[config.mk]
export PLATFORM = asap7
export DESIGN_NAME = rom_byte_streamer_flat
export DESIGN_NICKNAME = d
export VERILOG_FILES = /design/src/rtl/rom_byte_streamer_if.sv /design/src/rtl/rom_byte_streamer.sv /design/src/flat_wrapper.sv
export SDC_FILE = /design/constraint.sdc
export NUM_CORES = 1
export LEC_CHECK = 0
export ABC_CLOCK_PERIOD_IN_PS = 361
export BUFFER_PORTS_ARGS = -buffer_cell BUFx4_ASAP7_75t_R
export CAP_MARGIN = 20
export CORE_MARGIN = 1
export CORE_UTILIZATION = 45
export CORNER = BC
export DETAILED_ROUTE_END_ITERATION = 8
export HOLD_SLACK_MARGIN = 8.0
export PLACE_DENSITY = 0.69
export RECOVER_POWER = 50
export SYNTH_ARGS = -nofsm -noshare
export SYNTH_HDL_FRONTEND = slang
export SYNTH_SLANG_ARGS = --single-unit
[constraint.sdc]
# times in ps, capacitances in fF
create_clock -name clk -period 361 [get_ports clk]
set_input_delay 18.05 -clock clk [delete_from_list [all_inputs] [get_ports clk]]
set_output_delay 18.05 -clock clk [all_outputs]
set_load 3 [all_outputs]
[src/rtl/rom_byte_streamer_if.sv]
// Control, ROM and stream signals of the ROM byte streamer, bundled for port
// connection. "master" is the streamer side (it owns the ROM address and the
// output stream); "slave" is the surrounding host/ROM/consumer side.
interface rom_byte_streamer_if #(
  parameter int DATA_BITS = 8,
  parameter int ADDR_BITS = 16,
  parameter int LEN_BITS  = ADDR_BITS + 1
);
  // transfer request
  logic                 start;
  logic                 abort;
  logic [ADDR_BITS-1:0] base_addr;
  logic [LEN_BITS-1:0]  length;
  // combinational ROM port
  logic [ADDR_BITS-1:0] rom_addr;
  logic [DATA_BITS-1:0] rom_data;
  // output stream and status
  logic [DATA_BITS-1:0] out_data;
  logic                 out_valid;
  logic                 out_ready;
  logic                 out_last;
  logic                 busy;
  logic                 done;

  modport master (
    input  start, abort, base_addr, length, rom_data, out_ready,
    output rom_addr, out_data, out_valid, out_last, busy, done
  );

  modport slave (
    output start, abort, base_addr, length, rom_data, out_ready,
    input  rom_addr, out_data, out_valid, out_last, busy, done
  );
endinterface

[src/rtl/rom_byte_streamer.sv]
// Walks a contiguous range of a combinational-read ROM and presents each word
// on a valid/ready stream at one word per cycle. The ROM address register
// always points at the word that will be captured next, so the registered
// output can be refilled on the same edge that the consumer accepts a word.
module rom_byte_streamer #(
  parameter int DATA_BITS = 8,
  parameter int ADDR_BITS = 16,
  parameter int LEN_BITS  = ADDR_BITS + 1
) (
  input  logic                 clk,
  input  logic                 rst_n,
  rom_byte_streamer_if.master  bus
);

  typedef enum logic [1:0] {
    IDLE = 2'd0,
    LOAD = 2'd1,
    SEND = 2'd2
  } state_t;

  state_t               state;
  logic [ADDR_BITS-1:0] addr_q;
  logic [LEN_BITS-1:0]  remaining;
  logic [DATA_BITS-1:0] data_p1;
  logic                 vld_p1;
  logic                 last_p1;
  logic                 busy_q;
  logic                 done_q;
  logic                 hs;

  // Address advance wraps naturally modulo 2^ADDR_BITS.
  function automatic logic [ADDR_BITS-1:0] next_addr(input logic [ADDR_BITS-1:0] a);
    return a + ADDR_BITS'(1);
  endfunction

  // The word being captured is the final one when only it is left to fetch.
  function automatic logic is_last(input logic [LEN_BITS-1:0] rem);
    return rem == LEN_BITS'(1);
  endfunction

  assign hs            = vld_p1 & bus.out_ready;
  assign bus.rom_addr  = addr_q;
  assign bus.out_data  = data_p1;
  assign bus.out_valid = vld_p1;
  assign bus.out_last  = last_p1;
  assign bus.busy      = busy_q;
  assign bus.done      = done_q;

  // Sequencer FSM, address/length counters and the registered output stage.
  always_ff @(posedge clk or negedge rst_n) begin
    if (!rst_n) begin
      state     <= IDLE;
      addr_q    <= '0;
      remaining <= '0;
      data_p1   <= '0;
      vld_p1    <= 1'b0;
      last_p1   <= 1'b0;
      busy_q    <= 1'b0;
      done_q    <= 1'b0;
    end else begin
      done_q <= 1'b0;
      case (state)
        IDLE: begin
          // abort has priority over a simultaneous start
          if (bus.start && !bus.abort) begin
            if (bus.length != '0) begin
              addr_q    <= bus.base_addr;
              remaining <= bus.length;
              busy_q    <= 1'b1;
              state     <= LOAD;
            end else begin
              done_q <= 1'b1;
            end
          end
        end

        LOAD: begin
          if (bus.abort) begin
            vld_p1  <= 1'b0;
            last_p1 <= 1'b0;
            busy_q  <= 1'b0;
            state   <= IDLE;
          end else begin
            // stage p1: first ROM word captured into the output register
            data_p1   <= bus.rom_data;
            vld_p1    <= 1'b1;
            last_p1   <= is_last(remaining);
            addr_q    <= next_addr(addr_q);
            remaining <= remaining - LEN_BITS'(1);
            state     <= SEND;
          end
        end

        SEND: begin
          if (bus.abort) begin
            // a handshake in this cycle is still accepted, but no done
            vld_p1  <= 1'b0;
            last_p1 <= 1'b0;
            busy_q  <= 1'b0;
            state   <= IDLE;
          end else if (hs) begin
            if (remaining != '0) begin
              // stage p1: refill on the accepting edge, no bubble
              data_p1   <= bus.rom_data;
              last_p1   <= is_last(remaining);
              addr_q    <= next_addr(addr_q);
              remaining <= remaining - LEN_BITS'(1);
            end else begin
              vld_p1  <= 1'b0;
              last_p1 <= 1'b0;
              done_q  <= 1'b1;
              busy_q  <= 1'b0;
              state   <= IDLE;
            end
          end
        end

        default: begin
          vld_p1  <= 1'b0;
          last_p1 <= 1'b0;
          busy_q  <= 1'b0;
          state   <= IDLE;
        end
      endcase
    end
  end

endmodule
[src/flat_wrapper.sv]
// flat-port wrapper written by rule: the top's interface ports become plain ports
module rom_byte_streamer_flat 
#(
  parameter int DATA_BITS = 8,
  parameter int ADDR_BITS = 16,
  parameter int LEN_BITS  = ADDR_BITS + 1
)
  (clk, rst_n, bus_start, bus_abort, bus_base_addr, bus_length, bus_rom_data, bus_out_ready, bus_rom_addr, bus_out_data, bus_out_valid, bus_out_last, bus_busy, bus_done);
  rom_byte_streamer_if #(.DATA_BITS(DATA_BITS), .ADDR_BITS(ADDR_BITS), .LEN_BITS(LEN_BITS)) bus_i ();
  input  logic clk;
  input  logic rst_n;
  input wire logic [$bits(bus_i.start)-1:0] bus_start;
  input wire logic [$bits(bus_i.abort)-1:0] bus_abort;
  input wire logic [$bits(bus_i.base_addr)-1:0] bus_base_addr;
  input wire logic [$bits(bus_i.length)-1:0] bus_length;
  input wire logic [$bits(bus_i.rom_data)-1:0] bus_rom_data;
  input wire logic [$bits(bus_i.out_ready)-1:0] bus_out_ready;
  output wire logic [$bits(bus_i.rom_addr)-1:0] bus_rom_addr;
  output wire logic [$bits(bus_i.out_data)-1:0] bus_out_data;
  output wire logic [$bits(bus_i.out_valid)-1:0] bus_out_valid;
  output wire logic [$bits(bus_i.out_last)-1:0] bus_out_last;
  output wire logic [$bits(bus_i.busy)-1:0] bus_busy;
  output wire logic [$bits(bus_i.done)-1:0] bus_done;
  assign bus_i.start = bus_start;
  assign bus_i.abort = bus_abort;
  assign bus_i.base_addr = bus_base_addr;
  assign bus_i.length = bus_length;
  assign bus_i.rom_data = bus_rom_data;
  assign bus_i.out_ready = bus_out_ready;
  assign bus_rom_addr = bus_i.rom_addr;
  assign bus_out_data = bus_i.out_data;
  assign bus_out_valid = bus_i.out_valid;
  assign bus_out_last = bus_i.out_last;
  assign bus_busy = bus_i.busy;
  assign bus_done = bus_i.done;
  rom_byte_streamer #(.DATA_BITS(DATA_BITS), .ADDR_BITS(ADDR_BITS), .LEN_BITS(LEN_BITS)) u_core (.clk(clk), .rst_n(rst_n), .bus(bus_i));
endmodule
; ---- Word-level counts from Yosys, hierarchy flattened
; Cells that the tools add are included.
[word_totals]
romBits = 0
input_bits = 46
ramBits = 0
latchBits = 0
output_inout_bits = 28
word_cells = 83
reg_bits = 47
mem_count = 0
[classes]
n_shift = 0
n_eq_ne = 12
n_bitwise = 2
addsub = 2
mul = 0
n_lt_le_gt_ge = 0
muxes = 46
div_mod_pow = 0
reduce_logical = 13
[op_table]
columns = operator, count
row1 = $mux 17, 6
row2 = $mux 16, 6
row3 = $pmux 17 s3, 1
row4 = $pmux 16 s3, 1
row5 = $reduce_bool 17->1, 2
row6 = $mux 8, 4
row7 = $eq 17x1->1 const B, 1
row8 = $sub 17x1->17 const B, 1
row9 = $add 16x1->16 const B, 1
row10 = $mux 1, 16
row11 = $pmux 8 s2, 1
row12 = $mux 2, 6
row13 = $reduce_and 5->1, 2
row14 = $pmux 1 s3, 3
row15 = $ne 2x1->1 const B, 4
row16 = $reduce_and 7->1, 1
row17 = $ne 2x2->1 const B, 3
row18 = $pmux 2 s3, 1
row19 = $reduce_and 4->1, 1
row20 = $ne 3x2->1 const B, 1
row21 = $ne 3x3->1 const B, 1
row22 = $reduce_and 3->1, 1
row23 = $reduce_bool 3->1, 1
row24 = $eq 2x1->1 const B, 1
row25 = 9 further kinds, 9

; ---- Longest topological paths before layout
; Gate-level depths: netlist of run 1.
[depth]
word_depth = 5
mapped_depth = 8
depth_no_buf = 6

; ---- Least setup slack after synthesis of run 1
; Ideal clock, no wire load.
[synth_path]
path_kind = register to register
start = reg u_core.addr_q[0] (netlist: u_core.bus.rom_addr[0])
end = reg u_core.addr_q[13] (netlist: u_core.bus.rom_addr[13])
stages_incl_launch_ff = 7
t_arrival_ps = 219.2
path_slack_ps = 126.6
period_less_slack_ps = 234.4
n_path_buf = 0
setup_ps = 15.1
required_ps = 345.9
cell_sequence = DFFASRHQNx1 > OR4x2 > OR5x1 > OR4x1 > OR4x1 > AND4x2 > AOI21x1
[synth_between]
elab_chain_len = 5
elab_cells_between_ends = 6
classes_between = add/sub: 1 / mux: 5
[synth_rtl]
columns = element, line
row1 = from (decl), rom_byte_streamer.sv:22  ; logic [ADDR_BITS-1:0] addr_q;
row2 = from (signal assigned), rom_byte_streamer.sv:67  ; addr_q <= bus.base_addr;
row3 = from (signal assigned), rom_byte_streamer.sv:88  ; addr_q <= next_addr(addr_q);
row4 = from (signal assigned), rom_byte_streamer.sv:106  ; addr_q <= next_addr(addr_q);
row5 = $add 16x1->16 (*), rom_byte_streamer.sv:33  ; return a + ADDR_BITS'(1);
row6 = $mux 16, rom_byte_streamer.sv:102  ; if (remaining != '0) begin
row7 = $mux 16, rom_byte_streamer.sv:101  ; end else if (hs) begin
row8 = $mux 16, rom_byte_streamer.sv:95  ; if (bus.abort) begin
row9 = $pmux 16 s3 (*), rom_byte_streamer.sv:62  ; case (state)
; Mark *: on every way between the ends. The rest lies on a longest branch, timed or not. The select of a mux whose other input is x is not followed.
; A chain may end at the register's enable or synchronous reset.

; ---- Worst setup path after layout of run 1
[layout_path]
start = reg u_core.remaining[3]
end = reg u_core.addr_q[11] (netlist: u_core.bus.rom_addr[11])
[layout_between]
elab_chain_len = 3
[layout_rtl]
columns = element, line
row1 = from (decl), rom_byte_streamer.sv:23  ; logic [LEN_BITS-1:0] remaining;
row2 = from (signal assigned), rom_byte_streamer.sv:68  ; remaining <= bus.length;
row3 = from (signal assigned), rom_byte_streamer.sv:89  ; remaining <= remaining - LEN_BITS'(1);
row4 = from (signal assigned), rom_byte_streamer.sv:107  ; remaining <= remaining - LEN_BITS'(1);
row5 = $reduce_bool 17->1, rom_byte_streamer.sv:102
row6 = $ne 2x1->1 (no source line), n/a
row7 = $reduce_and 7->1 (no source line), n/a
; No other way between the ends.

==> results of run 1 <==
-- power by group through the flow --
stage | sequential, mW | combinational, mW | clock [mW]
3_3_place_gp | 0.455 | 0.933 | 0
2_1_floorplan | 0.434 | 0.805 | 0
5_1_grt | 0.462 | 0.995 | 0.115
3_5_place_dp | 0.457 | 0.940 | 0
4_1_cts | 0.451 | 0.955 | 0.110
6_report | 0.452 | 0.957 | 0.109
-- per-stage QoR --
step                hold WS, ps  worst slack [ps]  area [µm²]    util
floorplan                 1.147             126.6       45.96       -
global placement          33.69             78.96       53.99  0.5652
detailed placement        33.69             75.48       53.99  0.5652
CTS                       8.416             70.89       58.71  0.6146
global route              8.479             58.66       58.86  0.6161
finish                    10.78             66.02       58.86  0.6161
-- area by class of cell --
cell class / count / area, µm² / area share
Tie cell: 47 / 2.056 / 0.03493
Inverter: 39 / 1.706 / 0.02898
Timing Repair Buffer: 130 / 11.68 / 0.1984
Multi-Input combinational cell: 219 / 22.72 / 0.3859
Sequential cell: 47 / 17.82 / 0.3027
Clock buffer: 8 / 0.7873 / 0.01338
Tap cell: 72 / 2.100 / 0.03567
-- final timing paths --
check                           slack [ps]            startpoint                      end
worst max-delay path                    66   u_core.remaining[3]  u_core.bus.rom_addr[11]
max in group asynchronous              294                 rst_n          u_core.state[1]
worst max register to register          66   u_core.remaining[3]  u_core.bus.rom_addr[11]
worst min register to register          42  u_core.remaining[16]     u_core.remaining[16]
worst min-delay path                    11         bus_length[0]      u_core.remaining[0]
min in group asynchronous               27                 rst_n  u_core.bus.rom_addr[10]
-- cell families (layout without fill, tap and decap cells) --
group	count (synthesis)	in the layout
other	1	47
XOR/XNOR	3	3
AO/OA/AOI/OAI	128	128
buffers and inverters	58	177
AND/OR/NAND/NOR	88	88
flip-flops	47	47
-- cell usage after synthesis, drive strengths merged --
cell,n,area [µm²]
AND2,9,0.7873
AND3,16,1.400
AND4,9,0.9331
AND5,4,0.4666
AO21,48,4.199
AO22,12,1.604
AO32,13,1.516
AOI21,15,1.750
AOI22,2,0.2916
BUF,19,1.662
DFFASRHQN,47,17.82
INV,39,1.706
NAND2,6,0.5249
NAND3,1,0.1604
NOR2,16,1.400
OA21,22,2.245
OA211,2,0.2333
OA22,3,0.4374
OAI21,5,0.5832
OAI22,6,0.8748
OR2,3,0.2916
OR3,7,0.6998
OR4,12,1.254
OR5,5,0.5832
TIEHI,1,0.04374
XNOR2,1,0.1604
XOR2,2,0.3208
-- state kept, by name (all words and copies together), names as in the netlist --
signal	count
u_core.bus.busy	1
u_core.bus.done	1
u_core.bus.out_data	8
u_core.bus.out_last	1
u_core.bus.out_valid	1
u_core.bus.rom_addr	16
u_core.remaining	17
u_core.state	2
-- worst reg2reg max path, delay by kind of cell (launching register included) --
kind               cells  stage delay, ps
AOI/OAI and AO/OA      3             127
DFF                    1              64
and+or+nand+nor        3              93
-- per-layer routing --
metal,part of all wire,vias to the layer above,GRT usage
M7,0,-,0
M3,0.48,268,0.1867
M2,0.36,2148,0.2079
M4,0.11,50,0.02632
M1,-,1468,-
M6,0,0,0
M5,0.044,0,0.02845
-- cell usage in the layout, fill, tap and decap left out --
master	count
OAI21x1	5
AND4x2	1
OR5x1	5
OA211x2	2
INVx1	39
OA22x2	3
AND3x1	16
AOI21x1	15
DFFASRHQNx1	47
XNOR2x2	1
BUFx2	62
OR2x4	1
TIEHIx1	47
AO32x1	13
AOI22x1	2
OAI22x1	6
BUFx8	2
OR4x1	10
BUFx4	73
AO22x1	10
BUFx6f	1
XOR2x2	2
NAND2x1	6
AO21x1	48
AO22x2	2
NAND3x1	1
AND2x2	9
OR3x1	5
AND4x1	8
OR3x4	2
OA21x2	22
AND5x1	4
OR2x2	2
OR4x2	2
NOR2x1	16
-- timing repair --
action,4_1_cts,5_1_grt
hold endpoints to repair,86,2
hold buffers,54,2
setup buffers,0,0
endpoints found under the setup margin,0,0
==> run metrics, run 1 <==
status=complete, no violations; Post-Synthesis Cell Area=43.94 µm²; post-synthesis compound-gate area fraction=0.3125; xor/xnor share of the synthesized area=0.01095; area added between synthesis and finish=33.94%; Initial DRT Pass Iterations=2; routability cong.=0.5682; Worst-path clk slew=31 ps; placed insts=498; Synth Warn #=1; Max Cap Violations=0; Routed Antenna Nets=0; Slowest Stage Delay on Critical Path=approximately 73 ps; fmax=roughly 3400 MHz; setup TNS=0 ps; routed vias/inst=around 7.0; clock latency on the worst-skew pair=41 ps; Setup-failing EPs final=0; CP required=391 ps; Psw=0.6599 mW; core area=95.53 µm²; Sw Share=0.4345; Antenna diodes=0; PortBufs=73; Reg power frac=0.298; Top cell by count, worst path=AND4x1; Routed M2 length=370 µm; CP max stage cell=AOI22x1; first-pass GRT wire length=1687 µm; Chip Width=about 12 µm; P_leak=27.94 nW; Worst setup EP type=flop; PostCTS Resize Cnt=0; std cell rows=36; CTS tree=built; die area=141.2 µm²; vias in the first global route=3778; I/O pin total=74; Top Family by Delay on Critical Path=compound AO/OA/AOI/OAI gates; Max Slew Vio Count=0; Routed WL=1033 µm; max_slew headroom=0.4861; global route total overflow=0; cell internal pwr=0.8589 mW; routed vias=3934; crit-path max FO=24; Distinct cells, synth=36; clock sink count=47; non-filler cells, final=562; Starting Density=0.4600; Min-Delay Path Class=in -> reg; Simple-Gate Fraction of Synth Area=0.1934; deepest clock path buffer count=2; M4 wire length=approximately 120 µm; Slew @ Worst Pin=164.5 ps; r2r worst-path depth=6; layout cell share with drive strength beyond 1=0.3816; die height=11.88 µm; drc violations=0; M3 WL post-DR=499 µm; Nets=roughly 540; sequential area share after synthesis=0.4054; CTS Root Cell=BUFx2; Fin. Hold Viols=0; largest family of logic cells by synthesized area=compound AO/OA/AOI/OAI gates; RSZ-0062 raised after global routing=no; fin crit share=0.8171; Cells on Worst Hold Path=3; pin count of the biggest net entering global routing=49; Setup Skew=4.937 ps; clock group share of total power=0.072; startpoint types=flop; CP Depth=6; Final min period=~290 ps; synthesized flop and latch total=47; Pwr per Cell Area=25800 mW/mm²; Synth Area per Inst=0.1352 µm²; Setup CP Type=reg -> reg; DRT iter0 DRCs=~110; number of buffers created by CTS=5; Gate power share=0.630; Cells after Synth=325; placed wire-length estimate=722.1 µm; GRT Overall Usage=0.09180; CP Buf/Inv Count=0; htree depth=2; CP arrival=325 ps; VDD IR max=between 0.01 and 0.015 V; Adder-Cell Fraction of Synth Area=0; PnR Total Power=1.519 mW; WL per Instance=1.838 µm; Fillers=531; cells along the critical path=AND4x1 -> AND4x1 -> NAND3x1 -> AOI22x1 -> OA21x2 -> AO21x1
(Power assumes the default switching activity.)
==> inputs of run 2 (changes only) <==
--- a/config.mk
+++ b/config.mk
@@ -5,7 +5,7 @@
 export SDC_FILE = /design/constraint.sdc
 export NUM_CORES = 1
 export LEC_CHECK = 0
-export ABC_CLOCK_PERIOD_IN_PS = 361
+export ABC_CLOCK_PERIOD_IN_PS = 280
 export BUFFER_PORTS_ARGS = -buffer_cell BUFx4_ASAP7_75t_R
 export CAP_MARGIN = 20
 export CORE_MARGIN = 1
==> constraint.sdc (replaced) <==
# times in ps, capacitances in fF
create_clock -name clk -period 280 [get_ports clk]
set_input_delay 14 -clock clk [delete_from_list [all_inputs] [get_ports clk]]
set_output_delay 14 -clock clk [all_outputs]
set_load 3 [all_outputs]
==> run 2 against run 1 <==
  * Final cell count rose by 1.6%
  * Utilization is 0.98 points higher
  * Via count is 0.69% higher
  * Hold slack worse by 0.27 ps
  * Count of clock-buffer cells in the layout decreased by 1
  * Sequential power grew 29%
  * Combinational power up 32%
==> run metrics, run 2 (synthesis gave the netlist of run 1 again) <==
drc violations=0; Initial DRT Pass Iterations=4; Worst-path clk slew=~33 ps; WL per Instance=~1.8 µm; final core occ=0.6259; layout cell share with drive strength beyond 1=0.3928; RSZ-0062 raised after global routing=no; Setup Skew=4.395 ps; pin count of the biggest net entering global routing=48; fin crit share=0.9415; clock latency on the worst-skew pair=42 ps; Routed Antenna Nets=0; Slowest Stage Delay on Critical Path=64 ps; die area=141.2 µm²; Starting Density=0.4600; htree depth=2; most common cell after layout, fill and taps aside=BUFx4; Top cell by count, worst path=AND4x1; Setup-failing EPs final=0; clock sink count=47; Min-Delay Path Class=in -> reg; Slew @ Worst Pin=around 180 ps; Max Cap Violations=0; routability cong.=0.5522; DRT iter0 DRCs=147; VDD IR max=0.01076 V; setup TNS=0 ps; number of flip-flops in the largest register=17; Fin. Hold Viols=0; CP required=308 ps; worst reg2reg startpoint=u_core.remaining[3]; number of buffers created by CTS=5; GRT Overall Usage=0.09132; Nets=544; footprint of the multi-input gates=roughly 23 µm²; r2r setup slk=~16 ps; storage element area=17.82 µm²; core area=95.53 µm²; Setup CP Type=reg -> reg; Chip Width=11.88 µm; most frequent cells in the layout=73 x BUFx4, 64 x BUFx2, 48 x AO21x1; Top reg by flops=u_core.remaining; CP arrival=291 ps; area added between synthesis and finish=36.07%; placed instance area=approximately 55 µm²; Antenna diodes=0; die height=11.88 µm; global route total overflow=0; deepest clock path buffer count=2; Fillers=around 530; CTS Root Cell=BUFx2; startpoint types=flop; vias in the first global route=about 3.7k; placed wire-length estimate=718.1 µm; min-delay src=bus_length[14]; CTS tree=built; PortBufs=73; cells along the critical path=AND4x1 -> AND4x1 -> NAND3x1 -> AO22x2 -> BUFx6f -> OA21x2 -> OAI22x1; worst setup path start=u_core.remaining[3]; post-route cell area=59.79 µm²; routed vias/inst=just under 7; first-pass GRT wire length=1686 µm; max_slew headroom=0.4303; Pwr per Cell Area=between 30000 and 40000 mW/mm²; Routed WL=1021 µm; P_leak=28.73 nW; I/O pin total=74; std cell rows=36; routed vias=3961; Final min period=263.6 ps; crit-path max FO=22; status=complete, no violations; Worst setup EP type=flop; fmax=about 3800 MHz; Max Slew Vio Count=0; CP max stage cell=DFFASRHQNx1
run 2: timing repair:
| item | 4_1_cts | 5_1_grt |
|---|---|---|
| setup buffers | 0 | 0 |
| gates resized for setup | 0 | 0 |
| hold buffers | 58 | 1 |
| endpoints found under the setup margin | 0 | 0 |
| endpoints found under the hold margin | 89 | 1 |
run 2: path summary, 6_finish.rpt:
path,to,cells after the start
min reg2reg,u_core.remaining[16],1
max in group asynchronous,u_core.bus.out_data[2],3
min,u_core.remaining[14],5
min in group asynchronous,u_core.bus.rom_addr[10],3
max,u_core.remaining[8],7
max reg2reg,u_core.remaining[8],7
run 2: power breakdown:
group | leakage [nW] | switching [mW] | internal (mW) | total, mW
clock network | 0.587 | 0.0841 | 0.0591 | 0.143
logic | 22.8 | 0.629 | 0.634 | 1.26
registers | 5.39 | 0.152 | 0.433 | 0.584
total | 28.7 | 0.865 | 1.13 | 1.99
run 2: per-stage QoR:
step | cells | power (mW) | setup WS [ps] | hold slack [ps]
after floorplan | 371 | 1.598 | 45.65 | -2.904
after global placement | 504 | 1.818 | 31.77 | 29.81
after detailed placement | 504 | 1.830 | 27.89 | 29.68
after CTS | 570 | 1.985 | 22.80 | 9.984
after global routing | 571 | 2.061 | 11.31 | 8.190
final | 571 | 1.990 | 16.37 | 10.51
run 2: worst max-delay path: cells and delay by family, from the launching register on:
| family | cells | cell delay, ps |
|---|---|---|
| compound gates | 3 | 63 |
| buf+inv | 1 | 22 |
| flops | 1 | 64 |
| simple gates | 3 | 93 |
run 2: layer usage:
layer	GRT usage	vias up	wire, µm
M1	-	1486	-
M2	0.2126	2110	357
M3	0.1814	311	490
M4	0.02660	54	127
M5	0.02725	0	45
M6	0	0	0
M7	0	-	0
run 2: layout make-up:
cell class / count / share of cell area
multi-input combinational: 219 / 0.3799
sequential: 47 / 0.2980
timing repair buffer: 139 / 0.2107
tap: 72 / 0.03511
tie: 47 / 0.03438
inverter: 39 / 0.02853
clock buffer: 7 / 0.01195
clock inverter: 1 / 0.001463
